File: src/rtl/adc_responder.sv
// adc_responder: SPI-style ADC target model. Returns one of eight 12-bit samples per
// 16-clock frame, MSB first. The channel is selected by a 3-bit address received in the
// previous frame. All SPI pins are synchronized into the c50m domain. SCLK edges are found
// by comparing the synchronized level with a registered copy of it.
//
// Build option: define ADC_RESP_LOOPBACK_EN to replace the four leading zero bits of each
// frame with {1'b0, channel}. This lets the initiator check frame alignment.

module adc_responder (
    input  logic        c50m,
    input  logic        rst_n,
    input  logic        sclk_in,
    input  logic        cs_n_in,
    input  logic        din,
    input  logic [95:0] ch_data,
    output logic        dout,
    output logic [2:0]  cur_ch,
    output logic        frame_done,
    output logic [15:0] frame_cnt
);

`ifdef ADC_RESP_LOOPBACK_EN
    localparam bit LoopbackEn = 1'b1;
`else
    localparam bit LoopbackEn = 1'b0;
`endif

    typedef enum logic [0:0] {StIdle, StActive} state_e;

    // Synchronizer stages plus SCLK history for edge detection
    logic sclk_s1, sclk_s2, sclk_q;
    logic cs_s1, cs_s2;
    logic din_s1, din_s2;

    logic sclk_rise, sclk_fall;

    state_e      state_q, state_d;
    logic [3:0]  bit_cnt_q, bit_cnt_d;
    logic [2:0]  addr_q, addr_d;
    logic [15:0] tx_q, tx_d;
    logic [2:0]  cur_ch_q, cur_ch_d;
    logic        frame_done_q, frame_done_d;
    logic [15:0] frame_cnt_q, frame_cnt_d;

    logic [11:0] samples [8];

    for (genvar k = 0; k < 8; k++) begin : g_samples
        assign samples[k] = ch_data[12*k +: 12];
    end

    // Word loaded into the shift register at the start of each frame
    function automatic logic [15:0] tx_word(input logic [2:0] ch, input logic [11:0] sample);
        return LoopbackEn ? {1'b0, ch, sample} : {4'b0000, sample};
    endfunction

    // Two-flop synchronizers for all SPI pins; reset to the bus idle levels
    always_ff @(posedge c50m) begin
        if (!rst_n) begin
            sclk_s1 <= 1'b0;
            sclk_s2 <= 1'b0;
            sclk_q  <= 1'b0;
            cs_s1   <= 1'b1;
            cs_s2   <= 1'b1;
            din_s1  <= 1'b0;
            din_s2  <= 1'b0;
        end else begin
            sclk_s1 <= sclk_in;
            sclk_s2 <= sclk_s1;
            sclk_q  <= sclk_s2;
            cs_s1   <= cs_n_in;
            cs_s2   <= cs_s1;
            din_s1  <= din;
            din_s2  <= din_s1;
        end
    end

    assign sclk_rise = sclk_s2 & ~sclk_q;
    assign sclk_fall = ~sclk_s2 & sclk_q;

    // State and datapath registers
    always_ff @(posedge c50m) begin
        if (!rst_n) begin
            state_q      <= StIdle;
            bit_cnt_q    <= 4'd0;
            addr_q       <= 3'd0;
            tx_q         <= 16'd0;
            cur_ch_q     <= 3'd0;
            frame_done_q <= 1'b0;
            frame_cnt_q  <= 16'd0;
        end else begin
            state_q      <= state_d;
            bit_cnt_q    <= bit_cnt_d;
            addr_q       <= addr_d;
            tx_q         <= tx_d;
            cur_ch_q     <= cur_ch_d;
            frame_done_q <= frame_done_d;
            frame_cnt_q  <= frame_cnt_d;
        end
    end

    // Next-state logic: frame start, bit counting, address capture, shifting, abort
    always_comb begin
        state_d      = state_q;
        bit_cnt_d    = bit_cnt_q;
        addr_d       = addr_q;
        tx_d         = tx_q;
        cur_ch_d     = cur_ch_q;
        frame_done_d = 1'b0;
        frame_cnt_d  = frame_cnt_q;

        unique case (state_q)
            StIdle: begin
                if (!cs_s2) begin
                    state_d   = StActive;
                    bit_cnt_d = 4'd0;
                    tx_d      = tx_word(cur_ch_q, samples[cur_ch_q]);
                end
            end
            StActive: begin
                if (cs_s2) begin
                    // Abort wins over any SCLK edge seen in the same cycle
                    state_d   = StIdle;
                    bit_cnt_d = 4'd0;
                end else if (sclk_rise) begin
                    bit_cnt_d = bit_cnt_q + 4'd1;
                    case (bit_cnt_q)
                        4'd2:  addr_d[2] = din_s2;
                        4'd3:  addr_d[1] = din_s2;
                        4'd4:  addr_d[0] = din_s2;
                        4'd15: begin
                            // End of frame: the address just received selects the next word
                            cur_ch_d     = addr_q;
                            tx_d         = tx_word(addr_q, samples[addr_q]);
                            frame_done_d = 1'b1;
                            frame_cnt_d  = frame_cnt_q + 16'd1;
                        end
                        default: ;
                    endcase
                end else if (sclk_fall && (bit_cnt_q != 4'd0)) begin
                    // Holding at bit_cnt 0 keeps the MSB valid through the first rising edge
                    tx_d = {tx_q[14:0], 1'b0};
                end
            end
            default: state_d = StIdle;
        endcase
    end

    assign dout       = (state_q == StActive) & tx_q[15];
    assign cur_ch     = cur_ch_q;
    assign frame_done = frame_done_q;
    assign frame_cnt  = frame_cnt_q;

endmodule

File: config.mk
export PLATFORM = ihp-sg13g2
export DESIGN_NAME = adc_responder
export DESIGN_NICKNAME = d
export VERILOG_FILES = /design/src/rtl/adc_responder.sv
export SDC_FILE = /design/constraint.sdc
export NUM_CORES = 1
export LEC_CHECK = 0
export BUFFER_PORTS_ARGS = -buffer_cell sg13g2_buf_4
export CAP_MARGIN = 0
export CORE_AREA = 24 24 188 126
export CTS_CLUSTER_DIAMETER = 200
export CTS_CLUSTER_SIZE = 6
export DETAILED_ROUTE_END_ITERATION = 7
export DIE_AREA = 0 0 212 150
export GPL_ROUTABILITY_DRIVEN = 0
export PLACE_DENSITY_LB_ADDON = 0.12
export SLEW_MARGIN = 10
export SYNTH_ARGS = -nofsm -noshare
export SYNTH_HDL_FRONTEND = slang
export SYNTH_SLANG_ARGS = --single-unit
File: constraint.sdc
create_clock -name c50m -period 1.3 [get_ports c50m]
set_input_delay 0.195 -clock c50m [delete_from_list [all_inputs] [get_ports c50m]]
set_output_delay 0.195 -clock c50m [all_outputs]
set_load 0.05 [all_outputs]
## After elaboration in Yosys (flattened, before gate mapping)

Cells that the tools add are included.

- Reduce and logical (&&, ||, !) cells: 9
- Magnitude comparators: 2
- Add/sub/neg operators: 2
- Bitwise logic cells: 11
- Equal/unequal tests: 9
- Multiplexer cells: 18

Operators by type and width:

| operator | count |
|---|---|
| two-way mux 16 bit | 5 |
| binary-select mux 12 bit (select 3 bit) | 2 |
| two-way mux 12 bit | 4 |
| one-hot mux 16 bit (2 select lines) | 1 |
| AND reduction 4 bit | 5 |
| adder 16 x 1 -> 16 bit (second input constant) | 1 |
| two-way mux 4 bit | 3 |
| == test 4 x 2 -> 1 bit (second input constant) | 2 |
| >= comparator 4 bit (second input constant) | 2 |
| inverter 3 -> 4 bit | 2 |
| one-hot mux 4 bit (2 select lines) | 1 |
| inequality test 3 x 2 -> 1 bit (second input constant) | 2 |
| inverter 1 bit | 6 |
| adder 4 x 1 -> 4 bit (second input constant) | 1 |
| == test 4 x 3 -> 1 bit (second input constant) | 1 |
| == test 4 bit (second input constant) | 1 |
| inequality test 2 bit (second input constant) | 2 |
| nonzero test 4 bit | 1 |
| OR reduction 4 bit | 1 |
| AND 1 bit | 3 |
| inequality test 3 bit (second input constant) | 1 |
| two-way mux 1 bit | 2 |
| AND reduction 2 bit | 1 |
| logical AND 1 bit | 1 |

- Output and inout bits: 21
- Bits in registers: 51

## Longest topological paths before layout

Gate-level depths: netlist of the first run.

- Word-level depth: 8
- Depth in mapped cells: 8
- Depth with buffers taken out: 5

## Worst setup path after synthesis of the first run

Ideal clock, no wire load.

- Path type: flip-flop to flip-flop
- Start: register frame_cnt_q[1] (netlist: frame_cnt[1])
- End: register frame_cnt_q[15] (netlist: frame_cnt[15])
- Required time: 1.176 ns
- Path buffers: 2
- Setup time: 0.124 ns
- Arrival: 1.269 ns
- Period minus slack after synthesis: 1.393 ns
- Path slack: -0.093 ns
- Stages on the path, launching flop included: 8
- Cell sequence: dfrbpq_1 > and4_1 > buf_2 > and4_1 > nand4_1 > buf_4 > or3_1 > a21oi_2

- Word-level cells in the longest chain between the ends: 1

Ends and longest elaborated chain:

| element | line | source |
|---|---|---|
| start, declared | 43 | `logic [15:0] frame_cnt_q, frame_cnt_d;` |
| start signal, assigned | 97 | `frame_cnt_q <= frame_cnt_d;` |
| adder 16 x 1 -> 16 bit | 135 | `frame_cnt_d = frame_cnt_q + 16'd1;` |

Every way passes these cells.
A chain may end at the register's enable or synchronous reset.

## Worst setup path in the final report of the first run

- Start: register sclk_s2
- End: register tx_q[12]

- Word-level cells in the longest chain between the ends: 5
- Elaborated cells on any way between the ends: 10
- Those cells by class: eq/ne: 2; mux: 3; bitwise: 3; reduce/logical: 2

Ends and longest elaborated chain:

| element | line | source |
|---|---|---|
| start, declared | 31 | `logic sclk_s1, sclk_s2, sclk_q;` |
| start signal, assigned | 68 | `sclk_s2 <= sclk_s1;` |
| inverter 1 bit | 78 | `assign sclk_fall = ~sclk_s2 & sclk_q;` |
| AND 1 bit | 78 |  |
| logical AND 1 bit | 139 | `end else if (sclk_fall && (bit_cnt_q != 4'd0)) begin` |
| inequality test 3 x 2 -> 1 bit (no source line) | -- |  |
| AND reduction 4 bit (no source line) | -- |  |
| end signal, assigned | 94 | `tx_q <= tx_d;` |
| end, declared | 40 | `logic [15:0] tx_q, tx_d;` |

Several ways; a longest one is shown, not always the timed one. The select of a mux whose other input is x is not followed.

==> results of run 1 <==
-- layout make-up --
class	count	area, µm²
sequential	51	2520
tie	51	370
clock inverter	5	27.2
multi-input combinational	293	4160
timing repair buffer	202	2520
fill	830	6230
clock buffer	9	212
inverter	10	54.4
-- worst reg2reg max path, delay by kind of cell (launching register included) --
kind	cells	stage delay (ps)
compound gates	2	310
buf+inv	3	360
flops	1	190
simple gates	3	290
-- cell usage after synthesis --
cell and n:
dfrbpq_1 51, mux4_1 38, xnor2_1 4, o21ai_1 22, nand2b_1 19, and4_1 3
xor2_1 9, and2_1 14, nand2_1 29, tiehi 1, mux2_1 20, a21oi_2 1
nand3b_1 3, a22oi_1 13, and3_1 8, buf_2 13, nor4_2 2, buf_4 6
a21o_1 2, nor3_1 3, nor3_2 1, nor4_1 2, inv_1 10, buf_8 3
nor2b_1 6, nand2b_2 1, or2_1 3, a21oi_1 31, a221oi_1 10, nor2_1 24
buf_1 17, nand3_1 13, nand4_1 7, or3_1 5
-- sequential cells by signal, indices dropped and copies added (netlist names) --
name        count
sclk_s1         1
addr_q          3
state_q         1
din_s1          1
bit_cnt_q       4
sclk_s2         1
cs_s2           1
din_s2          1
tx_q           16
frame_done      1
cur_ch          3
sclk_q          1
frame_cnt      16
cs_s1           1
-- kinds of logic after synthesis --
| family | count (synthesis) | share of synthesized area |
|---|---|---|
| AO/OA/AOI/OAI | 79 | 0.114 |
| buffers and inverters | 49 | 0.0639 |
| flip-flops | 51 | 0.352 |
| other | 1 | 0.00102 |
| AND/OR/NAND/NOR | 143 | 0.187 |
| multiplexers | 58 | 0.255 |
| XOR/XNOR | 13 | 0.0266 |
-- path summary, 6_finish.rpt --
check	startpoint	endpoint	slack (ps)	cells past startpoint
worst max register to register	sclk_s2	tx_q[12]	20	8
worst min register to register	din_s1	din_s2	260	1
worst max-delay path	sclk_s2	tx_q[12]	20	8
worst min-delay path	din	din_s1	170	2
-- through the flow --
step                hold WS [ps]  power, W   util
finish                       168   0.00346  0.613
global route                 149   0.00357  0.613
global placement             251   0.00254  0.583
detailed placement           254   0.00255  0.583
floorplan                    249   0.00233      -
CTS                          157   0.00346  0.599
-- power by group through the flow --
stage / Combinational (W) / Clock [W] / Sequential, W
4_1_cts: 0.000366 / 0.000935 / 0.00216
5_1_grt: 0.000410 / 0.000992 / 0.00216
2_1_floorplan: 0.000152 / 0 / 0.00218
6_report: 0.000379 / 0.000916 / 0.00216
3_5_place_dp: 0.000363 / 0 / 0.00218
3_3_place_gp: 0.000355 / 0 / 0.00218
-- layer usage --
metal   global-route usage  vias up  part of all wire  wire length (µm)
Metal1                   -     1936                 -                 -
Metal2               0.181     1696              0.52              9580
Metal3               0.133       61              0.46              8510
Metal4                   0        0             0.015               271
Metal5                   0        -                 0                 0
-- layout by cell type (no fill, tap or decap), types with 6 or more instances in the layout --
cell | netlist | layout
and3_1 | 8 | 8
mux4_1 | 38 | 38
nand2b_1 | 19 | 18
dfrbpq_1 | 51 | 41
nand3_1 | 13 | 13
a221oi_1 | 10 | 10
xor2_1 | 9 | 9
tiehi | 1 | 51
mux2_1 | 20 | 20
nor2_1 | 24 | 23
o21ai_1 | 22 | 22
dfrbpq_2 | 0 | 10
nand4_1 | 7 | 7
a22oi_1 | 13 | 13
buf_4 | 6 | 125
buf_2 | 13 | 17
inv_1 | 10 | 15
and2_1 | 14 | 14
buf_8 | 3 | 16
buf_1 | 17 | 53
nor2b_1 | 6 | 6
a21oi_1 | 31 | 31
nand2_1 | 29 | 29
-- what timing repair did --
action,4_1_cts,5_1_grt
gates resized for setup,3,22
endpoints found under the setup margin,5,27
pin swaps,1,19
gates cloned,0,0
setup buffers,2,17
==> run_summary.xml, run 1 <==
<?xml version="1.0" encoding="UTF-8"?>
<metrics>
  <group name="power_and_ir_drop">
    <metric name="power.combinational.fraction" unit="">0.109</metric>
    <metric name="static-leakage-power" unit="nW">463</metric>
    <metric name="power_frac_clock" unit="">0.265</metric>
    <metric name="vdd_ir_drop_max" unit="mV">7.05</metric>
    <metric name="cellPowerDensity" unit="nW/µm²">351</metric>
    <metric name="pwr-share-seq" unit="">0.626</metric>
    <metric name="power_report.internal_total" unit="W">0.00292</metric>
    <metric name="power_switching" unit="W">0.000543</metric>
    <metric name="p_sw_frac" unit="">0.157</metric>
  </group>
  <group name="global_routing">
    <metric name="maximum_number_of_pins_on_one_net_before_global_route_repair" unit="">9</metric>
    <metric name="grt_pass1_wl" unit="mm">27.7</metric>
    <metric name="global_route.overflow_total" unit="">0</metric>
    <metric name="number_of_antenna_violations_at_the_first_check_in_global_routing" unit="">0</metric>
    <metric name="grt.total_usage" unit="">0.0771</metric>
    <metric name="via_count_of_the_first_global_routing_pass" unit="">3975</metric>
  </group>
  <group name="logic_synthesis">
    <metric name="synth_top_cell_by_area" unit="">dfrbpq_1</metric>
    <metric name="syn_inst" unit="">394</metric>
    <metric name="synth.ff_latch_count" unit="">51</metric>
    <metric name="yosysWarnings" unit="">1</metric>
    <metric name="post_synth_num_cell_types" unit="">34</metric>
    <metric name="sequential_area_share_after_synthesis" unit="">0.352</metric>
    <metric name="synthTopCellsByArea" unit="">dfrbpq_1 35%, mux4_1 20%, mux2_1 5.1%</metric>
    <metric name="post-synth-top-area-fraction" unit="">0.352</metric>
    <metric name="synth.avg_cell_area" unit="µm²">18.0</metric>
    <metric name="syn_area" unit="µm²">7100</metric>
  </group>
  <group name="route">
    <metric name="drt_first_iter_violations" unit="">163</metric>
    <metric name="drtPass1Iterations" unit="">4</metric>
    <metric name="routed-via-count" unit="">3693</metric>
    <metric name="drt-wirelength-per-cell" unit="µm">29.6</metric>
    <metric name="routed_wl" unit="mm">18.4</metric>
    <metric name="route.detailed.drc" unit="">0</metric>
    <metric name="ant_nets" unit="">0</metric>
    <metric name="avgViaCountPerCell" unit="">5.95</metric>
  </group>
  <group name="die">
    <metric name="placeableCoreArea" unit="µm²">16100</metric>
    <metric name="die_height" unit="µm">150</metric>
    <metric name="floorplan.die_area" unit="µm²">31800</metric>
    <metric name="tapCellCount" unit="">0</metric>
    <metric name="io-pin-count" unit="">122</metric>
    <metric name="die_width" unit="µm">212</metric>
    <metric name="rows" unit="">26</metric>
    <metric name="initial_standard_cell_utilization_of_the_core" unit="">0.441</metric>
  </group>
  <group name="setup_path">
    <metric name="slowest_delay" unit="ps">220</metric>
    <metric name="critPathKind" unit="">register to register</metric>
    <metric name="critPathTopFamily" unit="">buffers and inverters</metric>
    <metric name="critical-path-slowest-cell" unit="">a221oi_1</metric>
    <metric name="endpoint_kind" unit="">register</metric>
    <metric name="critical_path_peak_fanout" unit="">8</metric>
    <metric name="worst_ep_arrival_time" unit="ps">1330</metric>
    <metric name="cpMostUsedCell" unit="">buf_2</metric>
    <metric name="cp_num_buf_inv" unit="">3</metric>
    <metric name="worstPathRequired" unit="ps">1350</metric>
    <metric name="critical_path.cell_chain" unit="">buf_2 &gt; nand2b_1 &gt; or2_1 &gt; a221oi_1 &gt; buf_2 &gt; buf_8 &gt; nand3_1 &gt; a21oi_1</metric>
    <metric name="worst_setup_path_start_kind" unit="">register</metric>
  </group>
  <group name="layout">
    <metric name="diodes" unit="">0</metric>
    <metric name="share_of_post_route_cells_with_drive_strength_above_1" unit="">0.283</metric>
    <metric name="areaGrowthSynthToFinish" unit="%">38.9</metric>
    <metric name="final_area" unit="µm²">9860</metric>
    <metric name="fin_nets" unit="">719</metric>
    <metric name="final_cell_count_no_fill" unit="">621</metric>
  </group>
  <group name="sta">
    <metric name="fin_crit" unit="ps">1280</metric>
    <metric name="report.final.slew_viol_count" unit="">0</metric>
    <metric name="maximum_achievable_frequency" unit="GHz">0.782</metric>
    <metric name="max_slew_headroom" unit="">0.910</metric>
    <metric name="drv_fanout" unit="">0</metric>
    <metric name="setup_viol_count_final" unit="">0</metric>
    <metric name="timing.final.crit_share" unit="">0.984</metric>
    <metric name="layout_setup_ws" unit="ps">20.5</metric>
    <metric name="clock-skew-final" unit="ps">2.52</metric>
    <metric name="setup_tns" unit="ps">0</metric>
    <metric name="max_slew.worst_pin.slew" unit="ps">226</metric>
    <metric name="finalHoldViolCount" unit="">0</metric>
    <metric name="grt_setup_unrepaired" unit="">yes</metric>
  </group>
  <group name="place">
    <metric name="post-place-cells" unit="">588</metric>
    <metric name="io_buffer_count" unit="">121</metric>
    <metric name="preCtsSetupSlack" unit="ps">-24.5</metric>
    <metric name="dp_hpwl" unit="mm">15.2</metric>
    <metric name="placedInstanceArea" unit="µm²">9380</metric>
  </group>
  <group name="clock_tree">
    <metric name="cts-root-to-sink-buffers" unit="">2</metric>
    <metric name="cts_hold_repair.buffers" unit="">0</metric>
    <metric name="cts_tree" unit="">done</metric>
    <metric name="cts-buffers-inserted" unit="">9</metric>
    <metric name="clk_transition_reported_paths" unit="ps">30</metric>
    <metric name="worstSkewPairLatency" unit="ps">180</metric>
    <metric name="cts_root_buffer" unit="">buf_8</metric>
    <metric name="cts.htree.levels" unit="">3</metric>
    <metric name="clock_sink_count" unit="">51</metric>
  </group>
  <group name="hold_path">
    <metric name="worst_hold_path_type" unit="">input pin to register</metric>
  </group>
  <group name="flow_run">
    <metric name="drv.max_cap_violation_count" unit="">0</metric>
  </group>
  <group name="outcome">
    <metric name="status" unit="">completed</metric>
  </group>
</metrics>
Power figures use the tool's default switching activity.
==> run 2, diff against run 1 <==
==> constraint.sdc (replaced) <==
create_clock -name c50m -period 1.44 [get_ports c50m]
set_input_delay 0.216 -clock c50m [delete_from_list [all_inputs] [get_ports c50m]]
set_output_delay 0.216 -clock c50m [all_outputs]
set_load 0.1 [all_outputs]
==> run 2 against run 1 <==
Against the previous run: flip-flop and latch count unchanged; cell count decreased by 2.3%; routed wire length decreased by 0.68%; sequential share of layout area increased by 0.39 points; clock skew increased by 2.0 ps; critical path type unchanged.
==> run_summary.xml, run 2 (synthesis results as in run 1) <==
<?xml version="1.0" encoding="UTF-8"?>
<metrics>
  <group name="outcome">
    <metric name="status" unit="">completed</metric>
  </group>
  <group name="global_routing">
    <metric name="grt_pass1_wl" unit="mm">27.9</metric>
    <metric name="number_of_antenna_violations_at_the_first_check_in_global_routing" unit="">0</metric>
    <metric name="global_route.overflow_total" unit="">0</metric>
    <metric name="via_count_of_the_first_global_routing_pass" unit="">4001</metric>
    <metric name="maximum_number_of_pins_on_one_net_before_global_route_repair" unit="">9</metric>
    <metric name="grt.total_usage" unit="">0.0773</metric>
  </group>
  <group name="route">
    <metric name="drtPass1Iterations" unit="">4</metric>
    <metric name="drt_first_iter_violations" unit="">169</metric>
    <metric name="routed_wl" unit="mm">18.2</metric>
    <metric name="ant_nets" unit="">0</metric>
    <metric name="route.detailed.drc" unit="">0</metric>
    <metric name="routed-via-count" unit="">3593</metric>
    <metric name="drt-wirelength-per-cell" unit="µm">30.0</metric>
    <metric name="avgViaCountPerCell" unit="">5.92</metric>
  </group>
  <group name="setup_path">
    <metric name="critical-path-slowest-cell" unit="">dfrbpq_2</metric>
    <metric name="critical_path_peak_fanout" unit="">8</metric>
    <metric name="worst_setup_path_start_kind" unit="">register</metric>
    <metric name="worstPathRequired" unit="ps">1490</metric>
    <metric name="endpoint_kind" unit="">register</metric>
    <metric name="critPathTopFamily" unit="">buffers and inverters</metric>
    <metric name="worst_ep_arrival_time" unit="ps">1420</metric>
    <metric name="critPathKind" unit="">register to register</metric>
    <metric name="critical_path.cell_chain" unit="">buf_2 &gt; nor2b_1 &gt; a21o_1 &gt; a221oi_1 &gt; buf_2 &gt; buf_2 &gt; buf_2 &gt; nand3_1 &gt; a21oi_1</metric>
    <metric name="slowest_delay" unit="ps">220</metric>
    <metric name="cp_num_buf_inv" unit="">4</metric>
    <metric name="cpMostUsedCell" unit="">buf_2</metric>
  </group>
  <group name="flow_run">
    <metric name="drv.max_cap_violation_count" unit="">0</metric>
  </group>
  <group name="sta">
    <metric name="drv_fanout" unit="">0</metric>
    <metric name="fin_crit" unit="ps">1370</metric>
    <metric name="finalHoldViolCount" unit="">0</metric>
    <metric name="fin_hold_ws" unit="ps">190</metric>
    <metric name="grt_setup_unrepaired" unit="">no</metric>
    <metric name="clock-skew-final" unit="ps">4.48</metric>
    <metric name="max_slew_headroom" unit="">0.858</metric>
    <metric name="report.final.slew_viol_count" unit="">0</metric>
    <metric name="maximum_achievable_frequency" unit="GHz">0.730</metric>
    <metric name="timing.final.crit_share" unit="">0.951</metric>
    <metric name="max_slew.worst_pin.slew" unit="ps">355</metric>
    <metric name="setup_tns" unit="ps">0</metric>
    <metric name="setup_viol_count_final" unit="">0</metric>
  </group>
  <group name="clock_tree">
    <metric name="clock_sink_count" unit="">51</metric>
    <metric name="cts-buffers-inserted" unit="">9</metric>
    <metric name="cts_hold_repair.buffers" unit="">0</metric>
    <metric name="clk_transition_reported_paths" unit="ps">30</metric>
    <metric name="worstSkewPairLatency" unit="ps">180</metric>
    <metric name="cts_tree" unit="">done</metric>
    <metric name="cts.htree.levels" unit="">3</metric>
    <metric name="cts-root-to-sink-buffers" unit="">2</metric>
    <metric name="cts_root_buffer" unit="">buf_8</metric>
  </group>
  <group name="die">
    <metric name="die_width" unit="µm">212</metric>
    <metric name="tapCellCount" unit="">0</metric>
    <metric name="io-pin-count" unit="">122</metric>
    <metric name="die_height" unit="µm">150</metric>
    <metric name="placeableCoreArea" unit="µm²">16100</metric>
    <metric name="floorplan.die_area" unit="µm²">31800</metric>
    <metric name="initial_standard_cell_utilization_of_the_core" unit="">0.441</metric>
    <metric name="rows" unit="">26</metric>
  </group>
  <group name="power_and_ir_drop">
    <metric name="static-leakage-power" unit="nW">469</metric>
    <metric name="pwr-share-seq" unit="">0.623</metric>
    <metric name="vdd_ir_drop_max" unit="mV">4.60</metric>
    <metric name="power_report.internal_total" unit="W">0.00264</metric>
    <metric name="power.combinational.fraction" unit="">0.106</metric>
    <metric name="p_sw_frac" unit="">0.158</metric>
    <metric name="cellPowerDensity" unit="nW/µm²">323</metric>
    <metric name="power_switching" unit="W">0.000496</metric>
    <metric name="power_frac_clock" unit="">0.271</metric>
  </group>
  <group name="layout">
    <metric name="sequential_cell_area" unit="µm²">2510</metric>
    <metric name="share_of_post_route_cells_with_drive_strength_above_1" unit="">0.278</metric>
    <metric name="final_area" unit="µm²">9700</metric>
    <metric name="fin_nets" unit="">703</metric>
    <metric name="mostFrequentLayoutCell" unit="">buf_4</metric>
    <metric name="layout.filler_cells" unit="">847</metric>
    <metric name="diodes" unit="">0</metric>
    <metric name="areaGrowthSynthToFinish" unit="%">36.7</metric>
    <metric name="final_cell_mix" unit="">122 x buf_4, 51 x tiehi, 44 x buf_1</metric>
    <metric name="total_area_of_multi_input_combinational_cells" unit="µm²">4140</metric>
  </group>
  <group name="hold_path">
    <metric name="worst_hold_path_type" unit="">input pin to register</metric>
  </group>
  <group name="place">
    <metric name="dp_hpwl" unit="mm">15.5</metric>
    <metric name="io_buffer_count" unit="">121</metric>
    <metric name="placedInstanceArea" unit="µm²">9360</metric>
  </group>
</metrics>
[run 2: per-stage QoR]
step | std cells | setup slack [ps] | total power (W) | utilization
floorplan | 444 | 1.50 | 0.00210 | -
global placement | 581 | 58.4 | 0.00229 | 0.581
detailed placement | 582 | -5.11 | 0.00230 | 0.582
CTS | 599 | 24.4 | 0.00315 | 0.598
global route | 607 | 8.70 | 0.00325 | 0.603
finish | 607 | 70.9 | 0.00314 | 0.603
[run 2: what timing repair did]
action	in CTS	in global routing
resized for setup	0	10
pin swaps	1	5
setup buffers	1	8
endpoints found under the setup margin	3	20
[run 2: layout make-up]
type	count	area share
multi-input cells	293	0.427
clock buffers	11	0.0234
inverters	10	0.00561
clock inverters	5	0.00281
tie cells	51	0.0382
flip-flops and latches	51	0.259
repair buffers	186	0.244
[run 2: metal layers]
metal	part of all wire	routed length [µm]	global-route usage	vias to the layer above
Metal1	-	-	-	1912
Metal2	0.51	9310	0.181	1651
Metal3	0.48	8750	0.134	28
Metal4	0.0078	142	0	2
Metal5	0.0013	24	0	-
[run 2: power groups by stage]
stage               Sequential (W)  Combinational, W  Clock, W
global placement           0.00197          0.000323         0
finish                     0.00195          0.000333  0.000850
CTS                        0.00195          0.000330  0.000873
floorplan                  0.00197          0.000137         0
global route               0.00195          0.000361  0.000936
detailed placement         0.00197          0.000328         0
[run 2: path summary, 6_finish.rpt]
path              startpoint  endpoint  slack (ps)  cells after the start
setup / recovery     state_q  tx_q[15]          70                      9
hold / removal       sclk_in   sclk_s1         190                      2
setup reg to reg     state_q  tx_q[15]          70                      9
hold reg to reg      sclk_s1   sclk_s2         260                      1
==> run 3, diff against run 2 <==
--- a/config.mk
+++ b/config.mk
@@ -13,6 +13,7 @@
 export DETAILED_ROUTE_END_ITERATION = 7
 export DIE_AREA = 0 0 212 150
 export GPL_ROUTABILITY_DRIVEN = 0
+export MAX_ROUTING_LAYER = Metal4
 export PLACE_DENSITY_LB_ADDON = 0.12
 export SLEW_MARGIN = 10
 export SYNTH_ARGS = -nofsm -noshare
==> run 3 against run 2 <==
Against the previous run: critical path depth did not move; routed wire length fell by 0.13%; critical path type unchanged; sequential share of layout area barely moved; flip-flop and latch count did not move; clock-buffer cell count did not move; largest power group unchanged; sequential power barely moved; critical endpoint unchanged; via count fell by 0.19%; global-route usage rose by 3.0 points.
==> run_summary.xml, run 3 (synthesis results as in run 1) <==
<?xml version="1.0" encoding="UTF-8"?>
<metrics>
  <group name="clock_tree">
    <metric name="cts_root_buffer" unit="">buf_8</metric>
    <metric name="cts-buffers-inserted" unit="">9</metric>
    <metric name="cts_tree" unit="">done</metric>
    <metric name="clock_sink_count" unit="">51</metric>
    <metric name="worstSkewPairLatency" unit="ps">180</metric>
    <metric name="cts.htree.levels" unit="">3</metric>
    <metric name="cts-root-to-sink-buffers" unit="">2</metric>
    <metric name="clk_transition_reported_paths" unit="ps">30</metric>
    <metric name="cts_hold_repair.buffers" unit="">0</metric>
  </group>
  <group name="setup_path">
    <metric name="critical-path-slowest-cell" unit="">dfrbpq_2</metric>
    <metric name="critical_path_peak_fanout" unit="">8</metric>
    <metric name="worst_ep_arrival_time" unit="ps">1390</metric>
    <metric name="worst_setup_path_start_kind" unit="">register</metric>
    <metric name="r2r-start" unit="">state_q</metric>
    <metric name="slowest_delay" unit="ps">220</metric>
    <metric name="worstPathRequired" unit="ps">1490</metric>
    <metric name="critical_path.cell_chain" unit="">buf_2 &gt; nor2b_1 &gt; a21o_1 &gt; a221oi_1 &gt; buf_2 &gt; buf_2 &gt; buf_2 &gt; nand3_1 &gt; a21oi_1</metric>
    <metric name="endpoint_kind" unit="">register</metric>
    <metric name="cpMostUsedCell" unit="">buf_2</metric>
    <metric name="critical_path.startpoint" unit="">state_q</metric>
    <metric name="critPathKind" unit="">register to register</metric>
  </group>
  <group name="sta">
    <metric name="timing.final.crit_share" unit="">0.935</metric>
    <metric name="fin_crit" unit="ps">1350</metric>
    <metric name="report.final.slew_viol_count" unit="">0</metric>
    <metric name="max_slew.worst_pin.slew" unit="ps">364</metric>
    <metric name="clock-skew-final" unit="ps">4.85</metric>
    <metric name="drv_fanout" unit="">0</metric>
    <metric name="finalHoldViolCount" unit="">0</metric>
    <metric name="grt_setup_unrepaired" unit="">no</metric>
    <metric name="max_slew_headroom" unit="">0.855</metric>
    <metric name="setup_viol_count_final" unit="">0</metric>
    <metric name="maximum_achievable_frequency" unit="GHz">0.743</metric>
  </group>
  <group name="global_routing">
    <metric name="grt.metal4_usage" unit="">0</metric>
    <metric name="busiest_layer" unit="">Metal2</metric>
    <metric name="grt_use_metal2" unit="">0.181</metric>
    <metric name="via_count_of_the_first_global_routing_pass" unit="">4029</metric>
    <metric name="maximum_number_of_pins_on_one_net_before_global_route_repair" unit="">9</metric>
    <metric name="grt.metal3_usage" unit="">0.134</metric>
    <metric name="grt_pass1_wl" unit="mm">28.0</metric>
    <metric name="grt.total_usage" unit="">0.108</metric>
    <metric name="number_of_antenna_violations_at_the_first_check_in_global_routing" unit="">0</metric>
    <metric name="global_route.overflow_total" unit="">0</metric>
  </group>
  <group name="die">
    <metric name="initial_standard_cell_utilization_of_the_core" unit="">0.441</metric>
    <metric name="io-pin-count" unit="">122</metric>
    <metric name="placeableCoreArea" unit="µm²">16100</metric>
    <metric name="tapCellCount" unit="">0</metric>
    <metric name="die_width" unit="µm">212</metric>
    <metric name="floorplan.die_area" unit="µm²">31800</metric>
    <metric name="rows" unit="">26</metric>
    <metric name="die_height" unit="µm">150</metric>
  </group>
  <group name="power_and_ir_drop">
    <metric name="cellPowerDensity" unit="nW/µm²">323</metric>
    <metric name="totalPowerFinal" unit="W">0.00313</metric>
    <metric name="vdd_ir_drop_max" unit="mV">4.53</metric>
    <metric name="static-leakage-power" unit="nW">468</metric>
  </group>
  <group name="layout">
    <metric name="diodes" unit="">0</metric>
    <metric name="share_of_post_route_cells_with_drive_strength_above_1" unit="">0.283</metric>
    <metric name="layout.filler_cells" unit="">847</metric>
    <metric name="final_cell_count_no_fill" unit="">607</metric>
    <metric name="fin_nets" unit="">703</metric>
    <metric name="final_cell_mix" unit="">122 x buf_4, 51 x tiehi, 44 x buf_1</metric>
    <metric name="final_core_util" unit="">0.604</metric>
    <metric name="mostFrequentLayoutCell" unit="">buf_4</metric>
    <metric name="areaGrowthSynthToFinish" unit="%">36.8</metric>
  </group>
  <group name="route">
    <metric name="wl_metal3" unit="mm">8.74</metric>
    <metric name="avgViaCountPerCell" unit="">5.91</metric>
    <metric name="route.detailed.drc" unit="">0</metric>
    <metric name="wl_metal4" unit="µm">191</metric>
    <metric name="drtPass1Iterations" unit="">4</metric>
    <metric name="ant_nets" unit="">0</metric>
    <metric name="drt-wirelength-per-cell" unit="µm">30.0</metric>
    <metric name="drt_first_iter_violations" unit="">158</metric>
    <metric name="routed_wl" unit="mm">18.2</metric>
    <metric name="routedLengthmetal2" unit="mm">9.27</metric>
    <metric name="routed-via-count" unit="">3586</metric>
  </group>
  <group name="hold_path">
    <metric name="launch_instance_of_the_worst_min_delay_path" unit="">sclk_in</metric>
    <metric name="worst_hold_path_type" unit="">input pin to register</metric>
  </group>
  <group name="place">
    <metric name="post-place-cells" unit="">582</metric>
    <metric name="dp_hpwl" unit="mm">15.5</metric>
    <metric name="io_buffer_count" unit="">121</metric>
  </group>
  <group name="flow_run">
    <metric name="drv.max_cap_violation_count" unit="">0</metric>
  </group>
  <group name="outcome">
    <metric name="status" unit="">completed</metric>
  </group>
</metrics>
==> run 3: cell count changes in the layout (fill, tap and decap cells not counted) <==
cell    before  now
nor2_2       0    3
nor2_1      24   21
==> run 3: stage by stage <==
step / setup TNS, ps / hold slack, ps / setup slack, ps / area (µm²)
finish: 0 / 191 / 93.3 / 9710
global route: 0 / 169 / 8.20 / 9710
CTS: 0 / 175 / 24.4 / 9620
detailed placement: -5.11 / 252 / -5.11 / 9360
global placement: 0 / 251 / 58.4 / 9350
floorplan: 0 / 249 / 1.50 / 7470
==> run 3: cell type report <==
| class | count | area [µm²] | area share |
|---|---|---|---|
| Timing Repair Buffer | 186 | 2360 | 0.243 |
| Inverter | 10 | 54.4 | 0.00561 |
| Sequential cell | 51 | 2510 | 0.259 |
| Tie cell | 51 | 370 | 0.0381 |
| Clock inverter | 5 | 27.2 | 0.00280 |
| Clock buffer | 11 | 227 | 0.0234 |
| Multi-Input combinational cell | 293 | 4150 | 0.428 |
==> run 3: worst paths after layout <==
path         endpoint  slack (ps)  depth (start not counted)
min reg2reg   sclk_s2         260                          1
min           sclk_s1         190                          2
max          tx_q[15]          90                          9
max reg2reg  tx_q[15]          90                          9
==> run 3: layer usage <==
| metal | vias to the layer above | share of wire |
|---|---|---|
| Metal1 | 1914 | - |
| Metal4 | 0 | 0.010 |
| Metal5 | - | 0 |
| Metal3 | 33 | 0.48 |
| Metal2 | 1639 | 0.51 |
==> run 3: critical path, delay by kind of cell, from the launching register on <==
family / cells / cell delay, ps
AND/OR/NAND/NOR: 2 / 200
buffers and inverters: 4 / 480
AO/OA/AOI/OAI: 3 / 320
flip-flops: 1 / 220
==> run 3: what timing repair did <==
action	CTS	global route
setup buffers	1	8
resized for setup	0	13
setup endpoints to repair	3	20
pin swaps	1	5
==> run 3: report_power, final <==
part,internal [W],total [W],switching (W)
registers,0.00194,0.00195,0.0000105
clock network,0.000486,0.000847,0.000361
logic,0.000212,0.000333,0.000121
total,0.00264,0.00313,0.000492
